This run uses the IHP SG13G2 PDK with a modified .lib file. The gates' delay, capacitance and power values were changed, so the results differ from those of the original IHP SG13G2. The other PDK files (.lef, .gds, wire RC) are unchanged.

`src/rtl/hex_pkg.sv`:
```
// Shared constants for the hex scan display: nibble/segment widths and glyph table.
// Latency: n/a (constants only).
// Backpressure: n/a.
package hex_pkg;

  localparam int NIB_W = 4;
  localparam int SEG_W = 7;

  // All segments off (active-low encoding).
  localparam logic [SEG_W-1:0] SEG_BLANK = 7'h7F;

  // Active-low glyphs, bit order g..a (bit 6 = g, bit 0 = a), indexed by nibble.
  localparam logic [SEG_W-1:0] SEG_TABLE [16] = '{
    7'b1000000,  // 0
    7'b1111001,  // 1
    7'b0100100,  // 2
    7'b0110000,  // 3
    7'b0011001,  // 4
    7'b0010010,  // 5
    7'b0000010,  // 6
    7'b1111000,  // 7
    7'b0000000,  // 8
    7'b0010000,  // 9
    7'b0001000,  // A
    7'b0000011,  // b
    7'b1000110,  // C
    7'b0100001,  // d
    7'b0000110,  // E
    7'b0001110   // F
  };

endpackage

```
`src/rtl/hex_seg_decode.sv`:
```
// Single hex nibble to active-low seven-segment glyph.
// Latency: purely combinational.
// Backpressure: none.
module hex_seg_decode
  import hex_pkg::*;
(
  input  logic [NIB_W-1:0] nib,
  output logic [SEG_W-1:0] seg
);

  // Table lookup of the glyph for this nibble.
  always_comb begin
    seg = SEG_TABLE[nib];
  end

endmodule

```
`src/rtl/hex_scan_display.sv`:
```
// Scans NUM_CH input words (auto dwell or manual select) onto a multi-digit hex display.
// Latency: ch_idx/seg_out follow a selection or data change one clock later.
// Backpressure: none; hold freezes scan position and the displayed snapshot.
module hex_scan_display
  import hex_pkg::*;
#(
  parameter int NUM_CH   = 4,
  parameter int CH_W     = 8,
  parameter int DIV      = 50_000_000,
  parameter int LZ_BLANK = 0
) (
  input  logic                          clock,
  input  logic                          reset,
  input  logic [NUM_CH*CH_W-1:0]        data_in,
  input  logic                          auto,
  input  logic [$clog2(NUM_CH)-1:0]     sel,
  input  logic                          hold,
  input  logic                          blank,
  output logic [SEG_W*(CH_W/NIB_W)-1:0] seg_out,
  output logic [$clog2(NUM_CH)-1:0]     ch_idx,
  output logic                          tick
);

  localparam int IDX_W = $clog2(NUM_CH);
  localparam int PW    = $clog2(DIV);
  localparam int NDIG  = CH_W / NIB_W;

  logic [IDX_W-1:0] cur_q, cur_d;
  logic [PW-1:0]    presc_q, presc_d;
  logic [CH_W-1:0]  snap_q, snap_d;
  logic             tick_q, tick_d;
  logic             auto_q, auto_d;

  logic [PW-1:0]    presc_base;
  logic [CH_W-1:0]  word_sel;

  // Next-state: hold freezes everything; auto counts dwell, manual tracks sel.
  always_comb begin
    cur_d      = cur_q;
    presc_d    = presc_q;
    snap_d     = snap_q;
    tick_d     = 1'b0;
    auto_d     = auto;
    presc_base = '0;
    word_sel   = '0;
    if (!hold) begin
      if (auto) begin
        // A fresh entry into auto mode always starts a full dwell.
        presc_base = auto_q ? presc_q : '0;
        if (presc_base == PW'(DIV - 1)) begin
          presc_d = '0;
          tick_d  = 1'b1;
          cur_d   = (cur_q == IDX_W'(NUM_CH - 1)) ? '0 : cur_q + 1'b1;
        end else begin
          presc_d = presc_base + 1'b1;
        end
      end else begin
        presc_d = '0;
        cur_d   = (int'(sel) >= NUM_CH) ? '0 : sel;
      end
      // Snapshot follows the channel that cur is about to show.
      for (int k = 0; k < NUM_CH; k++) begin
        if (cur_d == IDX_W'(k)) begin
          word_sel = data_in[k*CH_W +: CH_W];
        end
      end
      snap_d = word_sel;
    end
  end

  // State register with synchronous reset overriding hold/auto.
  always_ff @(posedge clock) begin
    if (reset) begin
      cur_q   <= '0;
      presc_q <= '0;
      snap_q  <= '0;
      tick_q  <= 1'b0;
      auto_q  <= 1'b0;
    end else begin
      cur_q   <= cur_d;
      presc_q <= presc_d;
      snap_q  <= snap_d;
      tick_q  <= tick_d;
      auto_q  <= auto_d;
    end
  end

  assign ch_idx = cur_q;
  assign tick   = tick_q;

  logic [SEG_W-1:0] dig_seg [NDIG];

  genvar g;
  generate
    for (g = 0; g < NDIG; g++) begin : g_dig
      hex_seg_decode u_dec (
        .nib (snap_q[g*NIB_W +: NIB_W]),
        .seg (dig_seg[g])
      );
    end
  endgenerate

  logic nz_seen;

  // Output mux: blanking, then leading-zero suppression scanning from the top digit.
  always_comb begin
    seg_out = '0;
    nz_seen = 1'b0;
    for (int i = NDIG - 1; i >= 0; i--) begin
      nz_seen = nz_seen | (snap_q[i*NIB_W +: NIB_W] != '0);
      if (blank) begin
        seg_out[i*SEG_W +: SEG_W] = SEG_BLANK;
      end else if ((LZ_BLANK != 0) && (i != 0) && !nz_seen) begin
        seg_out[i*SEG_W +: SEG_W] = SEG_BLANK;
      end else begin
        seg_out[i*SEG_W +: SEG_W] = dig_seg[i];
      end
    end
  end

endmodule
```
`config.mk`:
```
export PLATFORM = ihp-sg13g2
export DESIGN_NAME = hex_scan_display
export DESIGN_NICKNAME = d
export VERILOG_FILES = /design/src/rtl/hex_pkg.sv /design/src/rtl/hex_seg_decode.sv /design/src/rtl/hex_scan_display.sv
export SDC_FILE = /design/constraint.sdc
export NUM_CORES = 1
export LEC_CHECK = 0
export ABC_AREA = 1
export BUFFER_PORTS_ARGS = -buffer_cell sg13g2_buf_2
export CAP_MARGIN = 15
export CORE_MARGIN = 20
export CORE_UTILIZATION = 57
export DETAILED_ROUTE_END_ITERATION = 8
export LIB_FILES = /design/modified/sg13g2_stdcell_typ_1p20V_25C.lib
export PLACE_DENSITY = 0.85
export SYNTH_ARGS = -nofsm -noshare
export SYNTH_HDL_FRONTEND = slang
export SYNTH_SLANG_ARGS = --single-unit
```
`constraint.sdc`:
```
create_clock -name clock -period 1.9 [get_ports clock]
set_clock_uncertainty 0.2 [all_clocks]
set_input_delay 0.19 -clock clock [delete_from_list [all_inputs] [get_ports clock]]
set_output_delay 0.19 -clock clock [all_outputs]
set_load 0.05 [all_outputs]
```
`ihp-sg13g2_excerpts/config.mk`:
```
# Excerpt of ihp-sg13g2/config.mk
# The design's config.mk overrides what is set with ?=.
export DONT_USE_CELLS += \
sg13g2_lgcp_1 \
sg13g2_sighold \
sg13g2_slgcp_1 \
sg13g2_dfrbp_2
export IO_PLACER_V ?= Metal2
export IO_PLACER_H ?= Metal3
export MIN_ROUTING_LAYER    ?= Metal2
export MAX_ROUTING_LAYER    ?= Metal5
```
`ihp-sg13g2_excerpts/tech.lef`:
```
# Excerpt of ihp-sg13g2/lef/sg13g2_tech.lef
LAYER Metal1
  TYPE ROUTING ;
  DIRECTION HORIZONTAL ;
  PITCH 0.42 ;
  WIDTH 0.16 ;
END Metal1
LAYER Metal2
  TYPE ROUTING ;
  DIRECTION VERTICAL ;
  PITCH 0.48 ;
  WIDTH 0.20 ;
END Metal2
LAYER Metal3
  TYPE ROUTING ;
  DIRECTION HORIZONTAL ;
  PITCH 0.42 ;
  WIDTH 0.20 ;
END Metal3
LAYER Metal4
  TYPE ROUTING ;
  DIRECTION VERTICAL ;
  PITCH 0.48 ;
  WIDTH 0.20 ;
END Metal4
LAYER Metal5
  TYPE ROUTING ;
  DIRECTION HORIZONTAL ;
  PITCH 0.42 ;
  WIDTH 0.20 ;
END Metal5
# Excerpt of ihp-sg13g2/lef/sg13g2_stdcell.lef
SITE CoreSite
  CLASS CORE ;
  SIZE 0.48 BY 3.78 ;
END CoreSite
```
`ihp-sg13g2_excerpts/setRC.tcl`:
```
# Excerpt of ihp-sg13g2/setRC.tcl
# Resistance in kohm and capacitance in pF, per um of wire. Final timing uses extracted values instead.
set_layer_rc -layer Metal2 -resistance 2.53519E-03 -capacitance 1.69121E-04
set_layer_rc -layer Metal3 -resistance 1.54329E-03 -capacitance 1.82832E-04
set_layer_rc -layer Metal4 -resistance 6.31424E-04 -capacitance 1.66454E-04
set_layer_rc -layer Metal5 -resistance 6.84051E-04 -capacitance 8.57431E-05
set_wire_rc -signal -resistance 2.07259E-03 -capacitance 1.73072E-04
set_wire_rc -clock -resistance 2.48603E-03 -capacitance 1.44812E-04
```
`ihp-sg13g2_excerpts/modified/cells.lib`:
```
/* modified .lib: these are not the original PDK's values */
/* Excerpt of the modified library that the flow read. Cells: for some kinds of gate, the type with
   the most instances after synthesis of run 1. Some cells of the worst setup path after layout of
   run 1 are included. Some of that path's arcs have their delay table, with only the index points
   near the path's slews and loads. Of an arc's conditions, only those that set its delay on the
   path are kept. The other tables are samples, cut to their first index points. Everything else is
   left out. */
/* /design/modified/sg13g2_stdcell_typ_1p20V_25C.lib (modified) */
library (sg13g2_stdcell_typ_1p20V_25C) {
  delay_model : table_lookup;
  capacitive_load_unit (1,pf);
  leakage_power_unit : "1pW";
  time_unit : "1ns";
  voltage_unit : "1V";
  nom_voltage : 1.2;
  power_lut_template (POWER_7x7ds1) {
    variable_1 : input_transition_time;
    variable_2 : total_output_net_capacitance;
  }
  lu_table_template (TIMING_DELAY_7x7ds1) {
    variable_1 : input_net_transition;
    variable_2 : total_output_net_capacitance;
  }
  power_lut_template (passive_POWER_7x1ds1) {
    variable_1 : input_transition_time;
  }
  cell (sg13g2_a21oi_1) {
    area : 9.072;
    cell_leakage_power : 133.938;
    pin (Y) {
      direction : "output";
      function : "!((A1*A2)+B1)";
      max_capacitance : 0.3;
    }
    pin (A1) {
      direction : "input";
      capacitance : 0.00259197;
    }
    pin (A2) {
      direction : "input";
      capacitance : 0.00262256;
    }
    pin (B1) {
      direction : "input";
      capacitance : 0.00247533;
    }
  }
  cell (sg13g2_a22oi_1) {
    area : 10.8486;
    pin (Y) {
      direction : "output";
      function : "!((A1*A2)+(B1*B2))";
      max_capacitance : 0.3;
      timing () {
        related_pin : "B2";
        timing_sense : negative_unate;
        timing_type : combinational;
        when : "(A1 * !A2)";
        cell_fall (TIMING_DELAY_7x7ds1) {
          index_1 ("0.0186, 0.0966, 0.174");
          index_2 ("0.001, 0.0234");
          values ( \
            "0.0311424, 0.115657", \
            "0.0538653, 0.153377", \
            "0.0667609, 0.185874" \
          );
        }
      }
    }
    pin (A1) {
      direction : "input";
      capacitance : 0.0026691;
    }
    pin (A2) {
      direction : "input";
      capacitance : 0.00266229;
    }
    pin (B1) {
      direction : "input";
      capacitance : 0.00261257;
    }
    pin (B2) {
      direction : "input";
      capacitance : 0.00259324;
    }
  }
  cell (sg13g2_and3_1) {
    area : 12.7008;
    cell_leakage_power : 243.459;
    pin (X) {
      direction : "output";
      function : "(A*B*C)";
      max_capacitance : 0.3;
      timing () {
        related_pin : "A";
        timing_sense : positive_unate;
        timing_type : combinational;
        cell_rise (TIMING_DELAY_7x7ds1) {
          index_1 ("0.0186, 0.0966");
          index_2 ("0.001, 0.0234");
          values ( \
            "0.105183, 0.193644", \
            "0.142389, 0.231447" \
          );
        }
      }
    }
    pin (A) {
      direction : "input";
      capacitance : 0.00248501;
    }
    pin (B) {
      direction : "input";
      capacitance : 0.00246412;
    }
    pin (C) {
      direction : "input";
      capacitance : 0.00247203;
    }
  }
  cell (sg13g2_buf_1) {
    area : 7.2576;
    cell_leakage_power : 138.999;
    pin (X) {
      direction : "output";
      function : "A";
      max_capacitance : 0.3;
    }
    pin (A) {
      direction : "input";
      capacitance : 0.00226339;
    }
  }
  cell (sg13g2_buf_2) {
    area : 9.072;
    pin (X) {
      direction : "output";
      function : "A";
      max_capacitance : 0.6;
      timing () {
        related_pin : "A";
        timing_sense : positive_unate;
        timing_type : combinational;
        cell_fall (TIMING_DELAY_7x7ds1) {
          index_1 ("0.0186, 0.0966");
          index_2 ("0.001, 0.0468, 0.078");
          values ( \
            "0.0604372, 0.121342, 0.156129", \
            "0.0963554, 0.158548, 0.193418" \
          );
        }
      }
    }
    pin (A) {
      direction : "input";
      capacitance : 0.00261926;
    }
  }
  cell (sg13g2_dfrbpq_1) {
    area : 48.9888;
    cell_leakage_power : 678.986;
    pin (Q) {
      direction : "output";
      function : "IQ";
      max_capacitance : 0.3;
    }
    pin (CLK) {
      direction : "input";
      capacitance : 0.00235423;
      internal_power () {
        rise_power (passive_POWER_7x1ds1) {
          index_1 ("0.0186, 0.0966, 0.174");
          values ( \
            "0.0130352, 0.0125794, 0.0126105" \
          );
        }
      }
    }
    pin (D) {
      direction : "input";
      capacitance : 0.00120668;
    }
    pin (RESET_B) {
      direction : "input";
      capacitance : 0.00432366;
    }
    ff (IQ,IQN) {
      clear : "RESET_B'";
      clocked_on : "CLK";
      next_state : "D";
    }
  }
  cell (sg13g2_dfrbpq_2) {
    area : 50.8032;
    pin (Q) {
      direction : "output";
      function : "IQ";
      max_capacitance : 0.6;
      timing () {
        related_pin : "CLK";
        timing_sense : non_unate;
        timing_type : rising_edge;
        cell_rise (TIMING_DELAY_7x7ds1) {
          index_1 ("0.0186, 0.0966, 0.174");
          index_2 ("0.001, 0.0468");
          values ( \
            "0.142357, 0.203358", \
            "0.174274, 0.235267", \
            "0.196108, 0.257088" \
          );
        }
      }
    }
    pin (CLK) {
      direction : "input";
      capacitance : 0.0023622;
    }
    pin (D) {
      direction : "input";
      capacitance : 0.00120979;
    }
    pin (RESET_B) {
      direction : "input";
      capacitance : 0.00436111;
    }
    ff (IQ,IQN) {
      clear : "RESET_B'";
      clocked_on : "CLK";
      next_state : "D";
    }
  }
  cell (sg13g2_inv_1) {
    area : 5.4432;
    cell_leakage_power : 55.4428;
    pin (Y) {
      direction : "output";
      function : "!(A)";
      max_capacitance : 0.3;
      timing () {
        related_pin : "A";
        timing_sense : negative_unate;
        timing_type : combinational;
        cell_rise (TIMING_DELAY_7x7ds1) {
          index_1 ("0.0186, 0.0966, 0.174");
          index_2 ("0.001, 0.0234");
          values ( \
            "0.0250889, 0.103574", \
            "0.0485967, 0.155402", \
            "0.0603403, 0.196457" \
          );
        }
      }
    }
    pin (A) {
      direction : "input";
      capacitance : 0.0029248;
    }
  }
  cell (sg13g2_nand2_1) {
    area : 7.2576;
    cell_leakage_power : 122.681;
    pin (Y) {
      direction : "output";
      function : "!(A*B)";
      max_capacitance : 0.3;
      internal_power () {
        related_pin : "B";
        rise_power (POWER_7x7ds1) {
          index_1 ("0.0186, 0.0966");
          index_2 ("0.001, 0.0234, 0.039");
          values ( \
            "0.00358694, 0.00385824, 0.00381286", \
            "0.00330642, 0.00360792, 0.00361748" \
          );
        }
      }
    }
    pin (A) {
      direction : "input";
      capacitance : 0.00219331;
    }
    pin (B) {
      direction : "input";
      capacitance : 0.00226337;
    }
  }
  cell (sg13g2_nand3_1) {
    area : 9.072;
    pin (Y) {
      direction : "output";
      function : "!(A*B*C)";
      max_capacitance : 0.3;
      timing () {
        related_pin : "C";
        timing_sense : negative_unate;
        timing_type : combinational;
        cell_fall (TIMING_DELAY_7x7ds1) {
          index_1 ("0.0186, 0.0966, 0.174, 0.3294");
          index_2 ("0.001, 0.0234, 0.039");
          values ( \
            "0.0634377, 0.213689, 0.316842", \
            "0.0920111, 0.248377, 0.352082", \
            "0.110877, 0.277703, 0.382775", \
            "0.136806, 0.327926, 0.439051" \
          );
        }
      }
    }
    pin (A) {
      direction : "input";
      capacitance : 0.00218863;
    }
    pin (B) {
      direction : "input";
      capacitance : 0.00228721;
    }
    pin (C) {
      direction : "input";
      capacitance : 0.00226417;
    }
  }
  cell (sg13g2_nor2_1) {
    area : 7.2576;
    cell_leakage_power : 92.8743;
    pin (Y) {
      direction : "output";
      function : "!(A+B)";
      max_capacitance : 0.3;
      internal_power () {
        related_pin : "B";
        rise_power (POWER_7x7ds1) {
          index_1 ("0.0186, 0.0966");
          index_2 ("0.001, 0.0234, 0.039");
          values ( \
            "0.0033279, 0.00395035, 0.00395408", \
            "0.00320362, 0.00357298, 0.0036259" \
          );
        }
      }
    }
    pin (A) {
      direction : "input";
      capacitance : 0.00273661;
    }
    pin (B) {
      direction : "input";
      capacitance : 0.00262715;
    }
  }
  cell (sg13g2_nor2_2) {
    area : 10.8864;
    pin (Y) {
      direction : "output";
      function : "!(A+B)";
      max_capacitance : 0.3;
      timing () {
        related_pin : "B";
        timing_sense : negative_unate;
        timing_type : combinational;
        cell_rise (TIMING_DELAY_7x7ds1) {
          index_1 ("0.0186, 0.0966");
          index_2 ("0.001, 0.0234, 0.039");
          values ( \
            "0.0245381, 0.0784606, 0.11453", \
            "0.0407521, 0.105261, 0.142141" \
          );
        }
      }
    }
    pin (A) {
      direction : "input";
      capacitance : 0.00522299;
    }
    pin (B) {
      direction : "input";
      capacitance : 0.00504389;
    }
  }
  cell (sg13g2_o21ai_1) {
    area : 9.072;
    cell_leakage_power : 149.435;
    pin (Y) {
      direction : "output";
      function : "!((A1+A2)*B1)";
      max_capacitance : 0.3;
      timing () {
        related_pin : "A1";
        timing_sense : negative_unate;
        timing_type : combinational;
        cell_rise (TIMING_DELAY_7x7ds1) {
          index_1 ("0.0186, 0.0966");
          index_2 ("0.001, 0.0234");
          values ( \
            "0.0741941, 0.248226", \
            "0.105837, 0.284196" \
          );
        }
      }
    }
    pin (A1) {
      direction : "input";
      capacitance : 0.00246123;
    }
    pin (A2) {
      direction : "input";
      capacitance : 0.00243864;
    }
    pin (B1) {
      direction : "input";
      capacitance : 0.00234303;
    }
  }
  cell (sg13g2_or4_1) {
    area : 14.5152;
    cell_leakage_power : 213.467;
    pin (X) {
      direction : "output";
      function : "(A+B+C+D)";
      max_capacitance : 0.3;
      timing () {
        related_pin : "A";
        timing_sense : positive_unate;
        timing_type : combinational;
        cell_rise (TIMING_DELAY_7x7ds1) {
          index_1 ("0.0186, 0.0966");
          index_2 ("0.001, 0.0234, 0.039");
          values ( \
            "0.075656, 0.153654, 0.203141", \
            "0.123906, 0.201732, 0.251236" \
          );
        }
      }
    }
    pin (A) {
      direction : "input";
      capacitance : 0.00225143;
    }
    pin (B) {
      direction : "input";
      capacitance : 0.00217252;
    }
    pin (C) {
      direction : "input";
      capacitance : 0.00214402;
    }
    pin (D) {
      direction : "input";
      capacitance : 0.00207259;
    }
  }
  cell (sg13g2_tiehi) {
    area : 7.2576;
    cell_leakage_power : 56.3241;
    pin (L_HI) {
      direction : "output";
      function : "1";
    }
  }
  cell (sg13g2_xnor2_1) {
    area : 14.5152;
    cell_leakage_power : 241.511;
    pin (Y) {
      direction : "output";
      function : "!(A^B)";
      max_capacitance : 0.3;
    }
    pin (A) {
      direction : "input";
      capacitance : 0.00455365;
    }
    pin (B) {
      direction : "input";
      capacitance : 0.00412153;
    }
  }
  cell (sg13g2_xor2_1) {
    area : 14.5152;
    pin (X) {
      direction : "output";
      function : "(A^B)";
      max_capacitance : 0.3;
      timing () {
        related_pin : "B";
        timing_sense : positive_unate;
        timing_type : combinational;
        when : "!A";
        cell_rise (TIMING_DELAY_7x7ds1) {
          index_1 ("0.0186, 0.0966, 0.174");
          index_2 ("0.001, 0.0234, 0.039");
          values ( \
            "0.0538983, 0.14641, 0.210396", \
            "0.0764467, 0.170522, 0.23505", \
            "0.091777, 0.185907, 0.250428" \
          );
        }
      }
    }
    pin (A) {
      direction : "input";
      capacitance : 0.00465367;
    }
    pin (B) {
      direction : "input";
      capacitance : 0.00415984;
    }
  }
}
```
# results with the modified .lib
Yosys cells after proc, flatten, opt, wreduce, memory -nomap -nowiden
Memory sizes are Yosys's and may differ from the RTL's.
Cells that the tools add are included.
Widths: inputs -> output; s select.
{"block": "classes", "n_addsub": 2, "n_lt_le_gt_ge": 2, "eq_ne": 5, "mux": 18, "bitwise_logic": 3, "reduce_logical": 2}
{"cell": "$mux 26", "n": 3}
{"cell": "$mux 7", "n": 6}
{"cell": "$mux 8", "n": 4}
{"cell": "$add 26x1->26 const B", "n": 1}
{"cell": "$eq 26x26->1 const B", "n": 1}
{"cell": "$ge 5x5->1 const B", "n": 2}
{"cell": "$not 4->5", "n": 2}
{"cell": "$mux 2", "n": 4}
{"cell": "$eq 2x2->1 const B", "n": 3}
{"cell": "$reduce_or 3->1", "n": 1}
{"cell": "$add 2x1->2 const B", "n": 1}
{"cell": "$eq 2x1->1 const B", "n": 1}
{"cell": "$logic_not 2->1", "n": 1}
{"cell": "$mux 1", "n": 1}
{"cell": "$not 1->1", "n": 1}
{"block": "word_totals", "register_bits": 38, "romBits": 224, "inputBits": 39, "out_inout_bits": 17, "n_memories": 2}
{"name": "(name not given)", "words": 16, "width": 7, "rd": 1, "rd_ports_with_merged_regs": 0, "write_ports": 0, "line_no": "hex_seg_decode.sv:13", "text": "seg = SEG_TABLE[nib];"}
{"name": "(name not given)", "words": 16, "width": 7, "rd": 1, "rd_ports_with_merged_regs": 0, "write_ports": 0, "line_no": "hex_seg_decode.sv:13"}

Depth between registers and ports, before layout
Gate-level depths: netlist of run 1.
{"block": "logic_depth", "depth_word": 10, "mapped_depth": 19}

By module
A second synthesis of run 1 with hierarchy kept.
{"block": "unflattened", "cells_unflattened": 455, "area_unflattened_um2": 5373.5}
{"module": "hex_scan_display", "n_inst": 1, "cells_each": 378, "area_each_um2": 4716.7, "seq_area_each_um2": 1861.6}
{"module": "hex_seg_decode (g_dig[0].u_dec)", "n_inst": 1, "cells_each": 40, "area_each_um2": 330.2, "seq_area_each_um2": 0.0}
{"module": "hex_seg_decode (g_dig[1].u_dec)", "n_inst": 1, "cells_each": 37, "area_each_um2": 326.5, "seq_area_each_um2": 0.0}

Worst setup path after synthesis of run 1
OpenSTA, ideal clock, no wires.
{"block": "synth_timing", "path_type": "register to register", "start": "reg auto_q", "end": "reg presc_q[25]", "setup_ns": 0.100, "arrival_time_ns": 1.409, "t_required_ns": 1.600, "slack_ns": 0.191, "path_stages_with_launch": 13, "path_buffers": 1, "synth_period_minus_slack_ns": 1.709, "path_cell_list": "dfrbpq_1 -> buf_8 -> nand2_2 -> nor3_2 -> nand3_1 -> nor4_2 -> nand3_1 -> nor4_2 -> nand3_1 -> nor4_1 -> xnor2_1 -> a21oi_2 -> nor2_2"}
{"block": "synth_via", "elab_chain_cells": 4, "word_cells_on_any_way": 5}
{"element": "from (decl)", "line_no": "hex_scan_display.sv:32", "text": "logic auto_q, auto_d;"}
{"element": "from (signal assigned)", "line_no": "hex_scan_display.sv:84", "text": "auto_q <= auto_d;"}
{"element": "$mux 26 *", "line_no": "hex_scan_display.sv:49", "text": "presc_base = auto_q ? presc_q : '0;"}
{"element": "$add 26x1->26 / $eq 26x26->1 (equally long branches)", "line_no": "hex_scan_display.sv:55, hex_scan_display.sv:50"}
{"element": "$mux 26 *", "line_no": "hex_scan_display.sv:50", "text": "if (presc_base == PW'(DIV - 1)) begin"}
{"element": "$mux 26 *", "line_no": "hex_scan_display.sv:47", "text": "if (auto) begin"}
{"element": "to (signal assigned)", "line_no": "hex_scan_display.sv:81", "text": "presc_q <= presc_d;"}
{"element": "to (decl)", "line_no": "hex_scan_display.sv:29", "text": "logic [PW-1:0] presc_q, presc_d;"}
Mark *: on every way between the ends. The rest lies on a longest branch, timed or not.
A chain may end at the register's enable or synchronous reset.

Worst setup path in the final report of run 1
{"block": "layout_timing", "start": "reg auto_q", "end": "reg presc_q[21]"}
The elaborated chain is that of the path after synthesis.

The excerpt's cells in the synthesized netlist of run 1
{"cell_type": "nor2_1", "n": 70, "area_um2": 508.0}
{"cell_type": "nand2_1", "n": 47, "area_um2": 341.1}
{"cell_type": "inv_1", "n": 42, "area_um2": 228.6}
{"cell_type": "dfrbpq_1", "n": 38, "area_um2": 1861.6}
{"cell_type": "a21oi_1", "n": 31, "area_um2": 281.2}
{"cell_type": "nand3_1", "n": 24, "area_um2": 217.7}
{"cell_type": "a22oi_1", "n": 22, "area_um2": 238.7}
{"cell_type": "o21ai_1", "n": 22, "area_um2": 199.6}
{"cell_type": "buf_1", "n": 12, "area_um2": 87.1}
{"cell_type": "xnor2_1", "n": 5, "area_um2": 72.6}
{"cell_type": "nor2_2", "n": 5, "area_um2": 54.4}
{"cell_type": "xor2_1", "n": 4, "area_um2": 58.1}
{"cell_type": "or4_1", "n": 1, "area_um2": 14.5}
{"cell_type": "and3_1", "n": 1, "area_um2": 12.7}
{"cell_type": "buf_2", "n": 1, "area_um2": 9.1}
{"cell_type": "tiehi", "n": 1, "area_um2": 7.3}
{"cell_type": "types not in the excerpt (14)", "n": 58, "area_um2": 626.0}
{"cell_type": "all cells", "n": 384, "area_um2": 4818.2}

Worst setup path after layout of run 1, arc by arc
Extracted parasitics: loads include the wires, and delays are computed at the effective capacitance, not at the whole load.
{"block": "layout_launch", "path_type": "register to register", "launch_clock_arrival_ns": 0.2167}
{"cell_type": "dfrbpq_2", "pins": "CLK->Q", "edges": "rise->rise", "wire_delay_in_ns": 0.0000, "input_transition_ns": 0.0398, "fanout": 5, "load_cap_pF": 0.0236, "arc_delay_ns": 0.1810, "out_arrival_ns": 0.3976}
{"cell_type": "nand2_2", "pins": "A->Y", "edges": "rise->fall", "wire_delay_in_ns": 0.0003, "input_transition_ns": 0.0506, "fanout": 2, "load_cap_pF": 0.0119, "arc_delay_ns": 0.0691, "out_arrival_ns": 0.4670}
{"cell_type": "nor3_2", "pins": "B->Y", "edges": "fall->rise", "wire_delay_in_ns": 0.0002, "input_transition_ns": 0.0562, "fanout": 4, "load_cap_pF": 0.0174, "arc_delay_ns": 0.1189, "out_arrival_ns": 0.5861}
{"cell_type": "nand3_1", "pins": "B->Y", "edges": "rise->fall", "wire_delay_in_ns": 0.0002, "input_transition_ns": 0.1111, "fanout": 3, "load_cap_pF": 0.0098, "arc_delay_ns": 0.1550, "out_arrival_ns": 0.7413}
{"cell_type": "buf_1", "pins": "A->X", "edges": "fall->fall", "wire_delay_in_ns": 0.0001, "input_transition_ns": 0.1195, "fanout": 1, "load_cap_pF": 0.0059, "arc_delay_ns": 0.1028, "out_arrival_ns": 0.8442}
{"cell_type": "nor4_2", "pins": "D->Y", "edges": "fall->rise", "wire_delay_in_ns": 0.0000, "input_transition_ns": 0.0304, "fanout": 2, "load_cap_pF": 0.0065, "arc_delay_ns": 0.0784, "out_arrival_ns": 0.9226}
{"cell_type": "nand3_1", "pins": "B->Y", "edges": "rise->fall", "wire_delay_in_ns": 0.0000, "input_transition_ns": 0.0950, "fanout": 2, "load_cap_pF": 0.0107, "arc_delay_ns": 0.1561, "out_arrival_ns": 1.0788}
{"cell_type": "nor4_2", "pins": "C->Y", "edges": "fall->rise", "wire_delay_in_ns": 0.0001, "input_transition_ns": 0.1251, "fanout": 3, "load_cap_pF": 0.0157, "arc_delay_ns": 0.1668, "out_arrival_ns": 1.2457}
{"cell_type": "nand3_1", "pins": "C->Y", "edges": "rise->fall", "wire_delay_in_ns": 0.0002, "input_transition_ns": 0.1513, "fanout": 1, "load_cap_pF": 0.0043, "arc_delay_ns": 0.1292, "out_arrival_ns": 1.3752}
{"cell_type": "buf_2", "pins": "A->X", "edges": "fall->fall", "wire_delay_in_ns": 0.0000, "input_transition_ns": 0.0753, "fanout": 4, "load_cap_pF": 0.0206, "arc_delay_ns": 0.1129, "out_arrival_ns": 1.4882}
{"cell_type": "buf_1", "pins": "A->X", "edges": "fall->fall", "wire_delay_in_ns": 0.0002, "input_transition_ns": 0.0441, "fanout": 1, "load_cap_pF": 0.0054, "arc_delay_ns": 0.0737, "out_arrival_ns": 1.5620}
{"cell_type": "nor2_2", "pins": "B->Y", "edges": "fall->rise", "wire_delay_in_ns": 0.0000, "input_transition_ns": 0.0268, "fanout": 1, "load_cap_pF": 0.0056, "arc_delay_ns": 0.0375, "out_arrival_ns": 1.5995}
{"cell_type": "xor2_1", "pins": "B->X", "edges": "rise->rise", "wire_delay_in_ns": 0.0000, "input_transition_ns": 0.0401, "fanout": 1, "load_cap_pF": 0.0044, "arc_delay_ns": 0.0742, "out_arrival_ns": 1.6738}
{"cell_type": "a22oi_1", "pins": "B2->Y", "edges": "rise->fall", "wire_delay_in_ns": 0.0000, "input_transition_ns": 0.0467, "fanout": 1, "load_cap_pF": 0.0042, "arc_delay_ns": 0.0520, "out_arrival_ns": 1.7259}
{"cell_type": "nor2_1", "pins": "B->Y", "edges": "fall->rise", "wire_delay_in_ns": 0.0000, "input_transition_ns": 0.0591, "fanout": 1, "load_cap_pF": 0.0023, "arc_delay_ns": 0.0438, "out_arrival_ns": 1.7697}
{"block": "layout_path_end", "arrival_time_ns": 1.7697, "t_required_ns": 1.8130, "slack_ns": 0.0433}

# results with the modified .lib
==> metrics.yaml, run 1 <==
track_usage_pct: 8.11
fanout_violations: 0
die_w_um: 132
yosysWarnings: 1
sequentialPowerShare_pct: 66.9
dr.pass1.iters: 4
portBuffers: 55
final_hold_viol_count: 0
antenna_cells: 0
ys.flop_type: "dfrbpq_1"
fin_nets: 551
worstPathArrival_ns: 1.77
numCtsBuffers: 9
cts_max_level: 3
clock_path_buffers: 2
cts_root_buffer: "buf_4"
antenna_left: 0
yosysTopAreaCell: "dfrbpq_1"
ys_ff_latch: 38
wl_um: 10200
fmax_mhz: 539
clock_latency_ns: 0.22
start_util_pct: 60.5
rows: 23
synth_cell_types: 30
layout-drive-gt1-share_pct: 18.8
postLayoutCoreUtil_pct: 75.1
dieHeight_um: 132
vias: 2814
crit_chain: "nand2_2, nor3_2, nand3_1, buf_1, nor4_2, nand3_1, nor4_2, nand3_1, buf_2, buf_1, nor2_2, xor2_1, a22oi_1, nor2_1"
syn_area_um2: 4820
worstSetupEndpointType: "register"
cts_sinks: 38
highest_layer: "Metal4"
clk_pin_slew_ns: 0.04
metal4_length_um: 373
p_sw_uw: 355
dp_hpwl_um: 8180
drt_iter0_drc: 173
rsz0062_at_grt: "yes"
area_growth_pct: 24.3
io_pins: 56
pwr-share-comb_pct: 14.6
ir_drop_mv: 4.24
final-setup-viol-count: 0
wire_per_inst_um: 20.0
cts_tree: "built"
die-area_um2: 17400
wl_metal2_um: 5800
critPathMaxStageDelay_ns: 0.18
drv_slew: 0
crit_path_frequent_cell: "nand3_1"
grt_overflow: 0
power_per_cell_area_nw_per_um2: 329
avgSynthCellArea_um2: 12.5
viasPerCell: 5.50
finalCritPeriodShare_pct: 97.7
maxSlewHeadroom_pct: 90.5
crit_required_ns: 1.81
grt_pass1_wl_um: 16100
grt_max_degree: 9
leakage_uw: 0.165
p_int_uw: 1610
power_uw: 1970
route.metal3.wl_um: 4070
taps: 0
start_kind: "register"
yosysTopAreaCellShare_pct: 38.6
synthCells: 384
holdCritPathClass: "in -> reg"
path_class: "reg -> reg"
grt_pass1_vias: 2732
synthTopCellsByArea: "dfrbpq_1 (39%), nor2_1 (11%), nand2_1 (7.1%), a21oi_1 (5.8%), a22oi_1 (5.0%)"
pwr-share-clk_pct: 18.4
critical_path.max_fanout: 5
drc: 0
post-route-min-period_ns: 1.86
gp_congestion: 0.512
p_sw_share_pct: 18.0
tightest_slew_ns: 0.239
critPathTopFamily: "simple AND/OR/NAND/NOR gates"
cap_violations: 0
critPathSlowestCell: "dfrbpq_2"
grt_antenna_before_repair: 0
path_buf_inv: 3
yosysMostFrequentCell: "nor2_1"
synth_common_cells: "nor2_1 (70), nand2_1 (47), inv_1 (42)"
status: "complete, no violations"
core_area_um2: 7970
seq_area_frac_synth_pct: 38.6
[cells in the final DEF, fill, tap and decap left out, drive strengths merged]
master | Yosys | routed
nand3 | 24 | 24
dlygate4sd3 | 0 | 3
nand4 | 2 | 2
dfrbpq | 38 | 38
inv | 42 | 42
a22oi | 22 | 22
and3 | 1 | 1
nor3 | 15 | 15
nor2b | 22 | 22
a21o | 1 | 1
xor2 | 4 | 4
buf | 14 | 102
nor4 | 7 | 7
a21oi | 34 | 34
or2 | 1 | 1
nor2 | 75 | 75
or4 | 1 | 1
nand3b | 2 | 2
xnor2 | 5 | 5
o21ai | 22 | 22
and2 | 1 | 1
tiehi | 1 | 38
nand2 | 50 | 50
[cells by family after synthesis]
| family | Yosys count | synth area share, % |
|---|---|---|
| AND/OR/NAND/NOR | 201 | 35.2 |
| AO/OA/AOI/OAI | 79 | 16.1 |
| buffers and inverters | 56 | 7.23 |
| flip-flops | 38 | 38.6 |
| XOR/XNOR | 9 | 2.71 |
| other | 1 | 0.151 |
[final cells by class]
cell class                 count  area [µm²]
fill                         391        1980
timing repair buffer          94         815
tie                           38         276
sequential                    38        1860
inverter                      42         230
multi-input combinational    289        2660
clock buffer                  11         149
[repair_timing]
action                                 in CTS  in global routing
resized for setup                           0                 13
setup endpoints to repair                   0                 13
endpoints found under the hold margin       6                  0
hold buffers                                3                  0
setup buffers                               0                  9
[power groups by stage]
stage / combinational (µW) / sequential (µW) / clock (µW)
6_report: 288 / 1320 / 363
5_1_grt: 314 / 1320 / 404
4_1_cts: 283 / 1320 / 372
3_5_place_dp: 278 / 1330 / 0
3_3_place_gp: 273 / 1330 / 0
2_1_floorplan: 191 / 1330 / 0
[worst reg2reg max path: cells and delay by family (launching register included)]
kind	cells	stage delay (ns)
AND/OR/NAND/NOR	9	0.97
buffers and inverters	3	0.28
flip-flops	1	0.18
XOR/XNOR	1	0.07
AO/OA/AOI/OAI	1	0.05
[through the flow]
| step | hold WS [ns] | setup slack (ns) | std cells | TNS (ns) | area [µm²] |
|---|---|---|---|---|---|
| after global placement | 0.0614 | 0.115 | 489 | 0 | 5660 |
| after floorplan | 0.0478 | 0.191 | 421 | 0 | 5090 |
| after detailed placement | 0.0670 | 0.0301 | 489 | 0 | 5660 |
| after CTS | 0.00240 | 0.0119 | 503 | 0 | 5860 |
| final | 0.0170 | 0.0433 | 512 | 0 | 5990 |
| after global routing | 0.0134 | -0.0724 | 512 | -0.570 | 5990 |
[worst paths after layout]
| check | startpoint | endpoint | slack (ns) | cells past startpoint |
|---|---|---|---|---|
| worst max-delay path | auto_q$_SDFF_PP0_ | presc_q[21]$_SDFFE_PP0N_ | 0.04 | 14 |
| worst min-delay path | data_in[7] | snap_q[7]$_SDFFE_PP0N_ | 0.02 | 5 |
| worst max register to register | auto_q$_SDFF_PP0_ | presc_q[21]$_SDFFE_PP0N_ | 0.04 | 14 |
| worst min register to register | presc_q[18]$_SDFFE_PP0N_ | presc_q[18]$_SDFFE_PP0N_ | 0.08 | 2 |
[registers in the layout, indices dropped and copies added (netlist names)]
signal and flops:
auto_q 1, ch_idx 2, presc_q 26, snap_q 8, tick 1
[routing by layer]
layer,GRT usage (%),vias to the layer above
Metal5,0,-
Metal4,0,0
Metal3,11.8,70
Metal2,22.0,1218
Metal1,-,1526
(Power assumes the default switching activity.)
==> run 2, diff against run 1 <==
Settings changed: CORE_UTILIZATION 57 to 58, MAX_ROUTING_LAYER set to Metal4, SYNTH_HIERARCHICAL set to 1.
# results with the modified .lib
==> run 2 against run 1 <==
- synthesized cell count is 18% higher
- critical endpoint is now snap_q[5]$_SDFFE_PP0N_
- combinational power is 26% higher
- core utilization grew 1.2 points
- die area grew 6.6%
- largest cell class unchanged
- power grew 4.5%
- critical path depth is 3 higher
- register-to-register slack about the same
==> metrics.yaml, run 2 <==
critical_path.max_fanout: 8  # +3
vias: 3335  # +19%
synth_compound_area_share_pct: 13.6  # -2.5 points
setup_slack_ns: 0.0420  # -0.00133 ns
antenna_left: 0  # unchanged
sequentialPowerShare_pct: 64.2  # -2.7 points
largest-register: "presc_q"
fanout_violations: 0  # unchanged
fin_nets: 635  # +15%
cap_violations: 0  # unchanged
layout-drive-gt1-share_pct: 19.5  # +0.71 points
yosys.area_share.simple_pct: 38.8  # +3.6 points
wl_metal2_um: 6150  # +6.0%
path_class: "reg -> reg"
leakage_uw: 0.171  # +4.0%
io_pins: 56  # unchanged
route.metal3.wl_um: 5040  # +24%
cts_sinks: 38  # unchanged
cts_max_level: 3  # unchanged
yosysTopAreaCell: "dfrbpq_1"
ys_ff_latch: 38  # unchanged
tightest_slew_ns: 0.206  # -0.0331 ns
synth.area.mux_share_pct: 0  # unchanged
grt_pass1_vias: 3201  # +17%
cts_tree: "built"
design_area_um2: 6650  # +11%
dp_hpwl_um: 9100  # +11%
area_growth_pct: 23.7
die_w_um: 136  # +3.3%
gp_congestion: 0.566  # +10%
metal4_length_um: 635  # +70%
rsz0062_at_grt: "yes"
synth_xor_xnor_area_share_pct: 2.70  # -0.010 points
viasPerCell: 5.60  # +1.8%
post-route-min-period_ns: 1.86  # +0.00133 ns
final_cell_mix: "nor2_1 (111), buf_2 (62), inv_1 (59)"
clk_pin_slew_ns: 0.04  # about the same
pwr-share-comb_pct: 17.7  # +3.1 points
final_hold_viol_count: 0  # unchanged
yosysTopAreaCellShare_pct: 34.6  # -4.0 points
die-area_um2: 18600  # +6.6%
tns_ns: 0  # unchanged
numCtsBuffers: 9  # unchanged
maxSlewHeadroom_pct: 91.8  # +1.3 points
critPathCapture: "snap_q[5]$_SDFFE_PP0N_"
place_area_um2: 6240  # +10%
p_sw_uw: 400  # +13%
pwr-share-clk_pct: 18.1  # -0.3 points
clock_latency_ns: 0.22  # about the same
p_int_uw: 1660  # +2.7%
layout_commonest_cell: "nor2_1"
worstSetupEndpointType: "register"
holdCritPathClass: "in -> reg"
power_per_cell_area_nw_per_um2: 310  # -5.9%
syn_area_um2: 5370  # +12%
antenna_cells: 0  # unchanged
critPathMaxStageDelay_ns: 0.19  # about the same
rows: 24  # +4.3%
grt_pass1_wl_um: 18200  # +13%
wl_um: 11800  # +15%
seq_area_frac_synth_pct: 34.6  # -4.0 points
pre_cts_ws_ns: -0.0393  # -0.0694 ns
synth_cell_types: 31  # +3.3%
start_util_pct: 61.7  # +1.2 points
synth_common_cells: "nor2_1 (113), inv_1 (61), nand2_1 (44)"
reg2reg_slack_ns: 0.04  # about the same
drv_slew: 0  # unchanged
start_kind: "register"
drc: 0  # unchanged
avgSynthCellArea_um2: 11.8  # -5.9%
dieHeight_um: 136  # +3.3%
grt_antenna_before_repair: 0  # unchanged
final-setup-viol-count: 0  # unchanged
portBuffers: 55  # unchanged
crit_required_ns: 1.83  # +0.02 ns
fmax_mhz: 538  # about the same
synthCells: 455  # +18%
finalCritPeriodShare_pct: 97.8  # about the same
dr.pass1.iters: 5  # +1
crit_chain: "buf_8, nand2_2, nor2b_1, nand4_1, nor4_1, nand4_1, buf_2, nor2_1, xnor2_1, a21oi_2, nand2_2, buf_2, nor2b_1, nor2_1, nand2_1, nor2b_1, nor2_1"
core_area_um2: 8710  # +9.3%
status: "complete, no violations"
r2r_cells: 17  # +3
cts_root_buffer: "buf_4"
p_sw_share_pct: 19.4  # +1.4 points
synthTopCellsByArea: "dfrbpq_1 (35%), nor2_1 (15%), inv_1 (6.2%), a21oi_1 (6.1%), nand2_1 (5.9%)"
yosysMostFrequentCell: "nor2_1"
wire_per_inst_um: 19.8  # -0.80%
r2r-end: "snap_q[5]$_SDFFE_PP0N_"
synth_comb_area_leader: "simple AND/OR/NAND/NOR gates"
taps: 0  # unchanged
track_usage_pct: 11.9  # +3.8 points
r2r-start: "auto_q$_SDFF_PP0_"
grt_max_degree: 9  # unchanged
worstPathArrival_ns: 1.79  # +0.02 ns
yosysWarnings: 5  # +4
clock_path_buffers: 2  # unchanged
ir_drop_mv: 3.33  # -22%
critPathSlowestCell: "dfrbpq_2"
largest_register_ffs: 26  # unchanged
grt_overflow: 0  # unchanged
drt_iter0_drc: 272  # +57%
ys.flop_type: "dfrbpq_1"
startpoint: "auto_q$_SDFF_PP0_"
-- run 2: cell count changes after synthesis, sizes merged, moves of 3 or more --
cell    change
nand2       +8
o21ai       -6
nor3       +10
nor2       +41
nand2b      +3
nand3      -20
nor2b       +5
nand4       +3
inv        +27
a21oi       +3
-- run 2: metal layers --
metal	global-route usage, %	vias up	share of wire, %
Metal5	-	-	0
Metal3	13.3	134	43
Metal2	21.8	1478	52
Metal4	0.0258	0	5.4
Metal1	-	1723	-
-- run 2: area by class of cell --
| class | count | area [µm²] |
|---|---|---|
| multi-input cells | 331 | 2980 |
| clock buffers | 11 | 149 |
| repair buffers | 109 | 980 |
| inverters | 69 | 405 |
| flip-flops and latches | 38 | 1860 |
| fillers | 440 | 2060 |
| tie cells | 38 | 276 |
-- run 2: worst min path at each step --
stage / startpoint / end / cells past startpoint / slack (ns)
2_1_floorplan: presc_q[2]$_SDFFE_PP0N_ / presc_q[2]$_SDFFE_PP0N_ / 2 / 0.05
3_3_place_gp: presc_q[2]$_SDFFE_PP0N_ / presc_q[2]$_SDFFE_PP0N_ / 2 / 0.06
3_5_place_dp: presc_q[9]$_SDFFE_PP0N_ / presc_q[9]$_SDFFE_PP0N_ / 2 / 0.06
4_1_cts: data_in[8] / snap_q[0]$_SDFFE_PP0N_ / 4 / 0.001
5_1_grt: data_in[1] / snap_q[1]$_SDFFE_PP0N_ / 4 / 0.005
6_report: data_in[1] / snap_q[1]$_SDFFE_PP0N_ / 4 / 0.007
-- run 2: kinds of logic after synthesis --
family	Yosys count
buffers and inverters	85
and+or+nand+nor	246
DFF	38
other	1
xor gates and xnor gates	10
AOI/OAI and AO/OA	75
-- run 2: power by group through the flow --
| stage | logic (µW) | registers, µW | clock network (µW) |
|---|---|---|---|
| after global routing | 395 | 1320 | 409 |
| final | 364 | 1320 | 373 |
| after detailed placement | 338 | 1330 | 0 |
| after floorplan | 242 | 1340 | 0 |
| after global placement | 333 | 1330 | 0 |
| after CTS | 349 | 1320 | 377 |
-- run 2: per-stage QoR --
step | utilization, % | hold slack [ns] | power, µW | std cells
after detailed placement | 71.6 | 0.0626 | 1670 | 564
after CTS | 74.7 | 0.00131 | 2050 | 582
after global routing | 76.3 | 0.00527 | 2130 | 596
final | 76.3 | 0.00700 | 2060 | 596
after floorplan | - | 0.0501 | 1580 | 492
after global placement | 71.6 | 0.0626 | 1670 | 564
-- run 2: timing repair --
action                                  in CTS  in global routing
pin swaps                                    0                  7
hold endpoints to repair                     6                  0
hold buffers                                 7                  0
gates resized for setup                      1                 12
endpoints found under the setup margin       8                 13
setup buffers                                0                 14
-- run 2: critical path: cells and delay by family (launching register included) --
family / cells / cell delay, ns
simple gates: 12 / 0.85
buf+inv: 3 / 0.31
flops: 1 / 0.19
compound gates: 1 / 0.15
xor+xnor: 1 / 0.05
==> run 3, diff against run 2 <==
Settings changed: ABC_AREA 1 to 0, CORE_UTILIZATION 58 to 60, PLACE_DENSITY 0.85 to 0.86.
# results with the modified .lib
==> run 3 against run 2 <==
- clock power is 1% higher
- core utilization is 6.0 points lower
- wire length is 33% higher
- synthesized cell count is 15% higher
- worst hold slack better by 0.066 ns
- non-clock buffer count is 8 higher
- fmax is 2.8% higher
- flip-flop and latch count stayed put
- via count is 32% higher
==> metrics.yaml, run 3 <==
die-area_um2: 21200  # +14%
r2r_cells: 9  # -8
synth_compound_area_share_pct: 21.0  # +7.4 points
route.metal3.wl_um: 6190  # +23%
wire_per_inst_um: 24.6  # +24%
clock_latency_ns: 0.23  # about the same
wl_um: 15700  # +33%
drc: 0  # unchanged
critical_path.max_fanout: 7  # -1
synth_common_cells: "o21ai_1 (59), and2_1 (47), a21oi_1 (40)"
cts_tree: "built"
seq_area_frac_synth_pct: 27.9  # -6.8 points
core_area_um2: 10700  # +23%
tightest_slew_ns: 0.311  # +0.106 ns
grt_max_degree: 9  # unchanged
power_uw: 2130  # +3.4%
dp_hpwl_um: 12200  # +34%
drv_slew: 0  # unchanged
multi_input_area_um2: 4160  # +40%
postLayoutCoreUtil_pct: 70.3  # -6.0 points
drt_iter0_drc: 526  # +93%
synthCells: 523  # +15%
fmax_mhz: 553  # +2.8%
antenna_cells: 0  # unchanged
p_int_uw: 1700  # +2.3%
final_cell_mix: "buf_2 (61), o21ai_1 (59), buf_1 (52)"
crit_required_ns: 1.82  # about the same
rsz0062_at_grt: "no"
pre_cts_ws_ns: -0.00383  # +0.0355 ns
seqCellArea_um2: 1860  # about the same
largest-register: "presc_q"
r2r-end: "snap_q[2]$_SDFFE_PP0N_"
dieHeight_um: 146  # +6.8%
p_sw_uw: 432  # +8.0%
startpoint: "auto_q$_SDFF_PP0_"
sequentialPowerShare_pct: 61.8  # -2.4 points
grt_pass1_vias: 4082  # +28%
wl_metal2_um: 8080  # +31%
post-route-min-period_ns: 1.81  # -0.0510 ns
holdCritPathClass: "reg -> reg"
ir_drop_mv: 4.84  # +46%
synth.area.mux_share_pct: 3.26  # +3.3 points
gp_congestion: 0.622  # +10%
start_kind: "register"
setup_slack_ns: 0.0930  # +0.0510 ns
dr.pass1.iters: 5  # unchanged
area_growth_pct: 13.0
cap_violations: 0  # unchanged
worstSetupEndpointType: "register"
reg2reg_slack_ns: 0.09  # +0.05 ns
portBuffers: 55  # unchanged
worstPathArrival_ns: 1.73  # -0.06 ns
critPathMaxStageDelay_ns: 0.26  # +0.07 ns
status: "complete, no violations"
grt_antenna_before_repair: 0  # unchanged
leakage_uw: 0.254  # +48%
pwr-share-clk_pct: 17.7  # -0.4 points
fin_hold_ws_ns: 0.0727  # +0.0657 ns
avgSynthCellArea_um2: 12.8  # +8.1%
metal4_length_um: 1470  # +130%
yosysTopAreaCellShare_pct: 27.9  # -6.8 points
numCtsBuffers: 9  # unchanged
fillCellCount: 561  # +28%
io_pins: 56  # unchanged
antenna_left: 0  # unchanged
finalCritPeriodShare_pct: 95.1  # -2.7 points
syn_area_um2: 6680  # +24%
taps: 0  # unchanged
layout_commonest_cell: "buf_2"
ys.flop_type: "dfrbpq_1"
yosysTopAreaCell: "dfrbpq_1"
layout-drive-gt1-share_pct: 13.4  # -6.0 points
fanout_violations: 0  # unchanged
r2r-start: "auto_q$_SDFF_PP0_"
fin_nets: 679  # +6.9%
clk_pin_slew_ns: 0.05  # about the same
power_per_cell_area_nw_per_um2: 282  # -8.9%
synthTopCellsByArea: "dfrbpq_1 (28%), o21ai_1 (8.0%), and2_1 (6.4%), a21oi_1 (5.4%), nand3_1 (5.3%)"
final-setup-viol-count: 0  # unchanged
synth_cell_types: 36  # +16%
die_w_um: 146  # +6.8%
yosysMostFrequentCell: "o21ai_1"
synth_comb_area_leader: "simple AND/OR/NAND/NOR gates"
crit_chain: "and4_2, and4_2, nand4_1, buf_2, buf_1, buf_1, nand3_1, and4_1, a221oi_1"
vias: 4409  # +32%
pwr-share-comb_pct: 20.5  # +2.8 points
critPathCapture: "snap_q[2]$_SDFFE_PP0N_"
yosysWarnings: 5  # unchanged
track_usage_pct: 13.9  # +2.0 points
path_class: "reg -> reg"
grt_pass1_wl_um: 25100  # +38%
yosys.area_share.simple_pct: 37.7  # -1.1 points
cts_root_buffer: "buf_4"
start_util_pct: 62.3  # +0.54 points
ys_ff_latch: 38  # unchanged
viasPerCell: 6.89  # +23%
grt_overflow: 0  # unchanged
largest_register_ffs: 26  # unchanged
p_sw_share_pct: 20.3  # +0.87 points
cts_max_level: 3  # unchanged
rows: 27  # +13%
tns_ns: 0  # unchanged
clock_path_buffers: 2  # unchanged
synth_xor_xnor_area_share_pct: 0.217  # -2.5 points
final_hold_viol_count: 0  # unchanged
cts_sinks: 38  # unchanged
maxSlewHeadroom_pct: 87.6  # -4.2 points
critPathSlowestCell: "and4_2"
run 3: changes by cell type after synthesis, moves of 9 or more:
| cell | change |
|---|---|
| nor2b_1 | -13 |
| o21ai_1 | +43 |
| nand3_1 | +35 |
| and2_1 | +47 |
| nand2_2 | -13 |
| or2_1 | +17 |
| nor2_1 | -84 |
| a221oi_1 | +16 |
| nor4_1 | +12 |
| nand4_1 | +9 |
| inv_1 | -45 |
| and4_1 | +12 |
| buf_1 | +16 |
| mux2_1 | +12 |
run 3: cell type report:
cell class,count,share of cell area [%]
inverter,17,1.25
sequential,38,24.7
tie,38,3.65
timing repair buffer,117,13.3
clock buffer,11,1.97
multi-input combinational,419,55.1
run 3: metrics by stage:
step	instance area, µm²	instances
after floorplan	6950	560
after global placement	7280	623
after detailed placement	7280	623
after CTS	7500	639
after global routing	7550	640
final	7550	640
run 3: what timing repair did:
action                     4_1_cts  5_1_grt
gates cloned                     0        0
setup buffers                    2        2
pin swaps                        0        2
setup endpoints to repair        1       17
hold buffers                     3        0
gates resized for setup          0        7
hold endpoints to repair         7        0
run 3: worst max-delay path, delay by kind of cell, from the launching register on:
| kind | cells | cell delay (ns) |
|---|---|---|
| AO/OA/AOI/OAI | 1 | 0.07 |
| buffers and inverters | 3 | 0.35 |
| flip-flops | 1 | 0.19 |
| AND/OR/NAND/NOR | 5 | 0.89 |
run 3: routing by layer:
metal	GRT usage [%]	vias to the layer above	share of wire, %
Metal1	-	2110	-
Metal2	27.9	1982	51
Metal3	13.2	317	39
Metal4	0.717	0	9.3
Metal5	-	-	0
run 3: how the worst min path moves through the flow:
stage,cells after the start,to,from
floorplan,2,presc_q[19]$_SDFFE_PP0N_,presc_q[19]$_SDFFE_PP0N_
global placement,2,presc_q[19]$_SDFFE_PP0N_,presc_q[19]$_SDFFE_PP0N_
detailed placement,2,presc_q[18]$_SDFFE_PP0N_,presc_q[18]$_SDFFE_PP0N_
CTS,4,ch_idx[1]$_SDFFE_PP0N_,hold
global route,4,ch_idx[1]$_SDFFE_PP0N_,hold
finish,2,presc_q[19]$_SDFFE_PP0N_,presc_q[19]$_SDFFE_PP0N_
run 3: power by group through the flow:
stage,Sequential (µW),Combinational [µW],Clock (µW)
after global placement,1330,406,0
after floorplan,1330,316,0
after CTS,1310,427,387
after global routing,1310,470,419
final,1320,435,377
after detailed placement,1330,421,0
run 3: logic make-up after synthesis:
kind of cell,after synthesis
other,1
DFF,38
muxes,12
xor gates and xnor gates,1
and+or+nand+nor,267
buffers and inverters,65
AOI/OAI and AO/OA,139
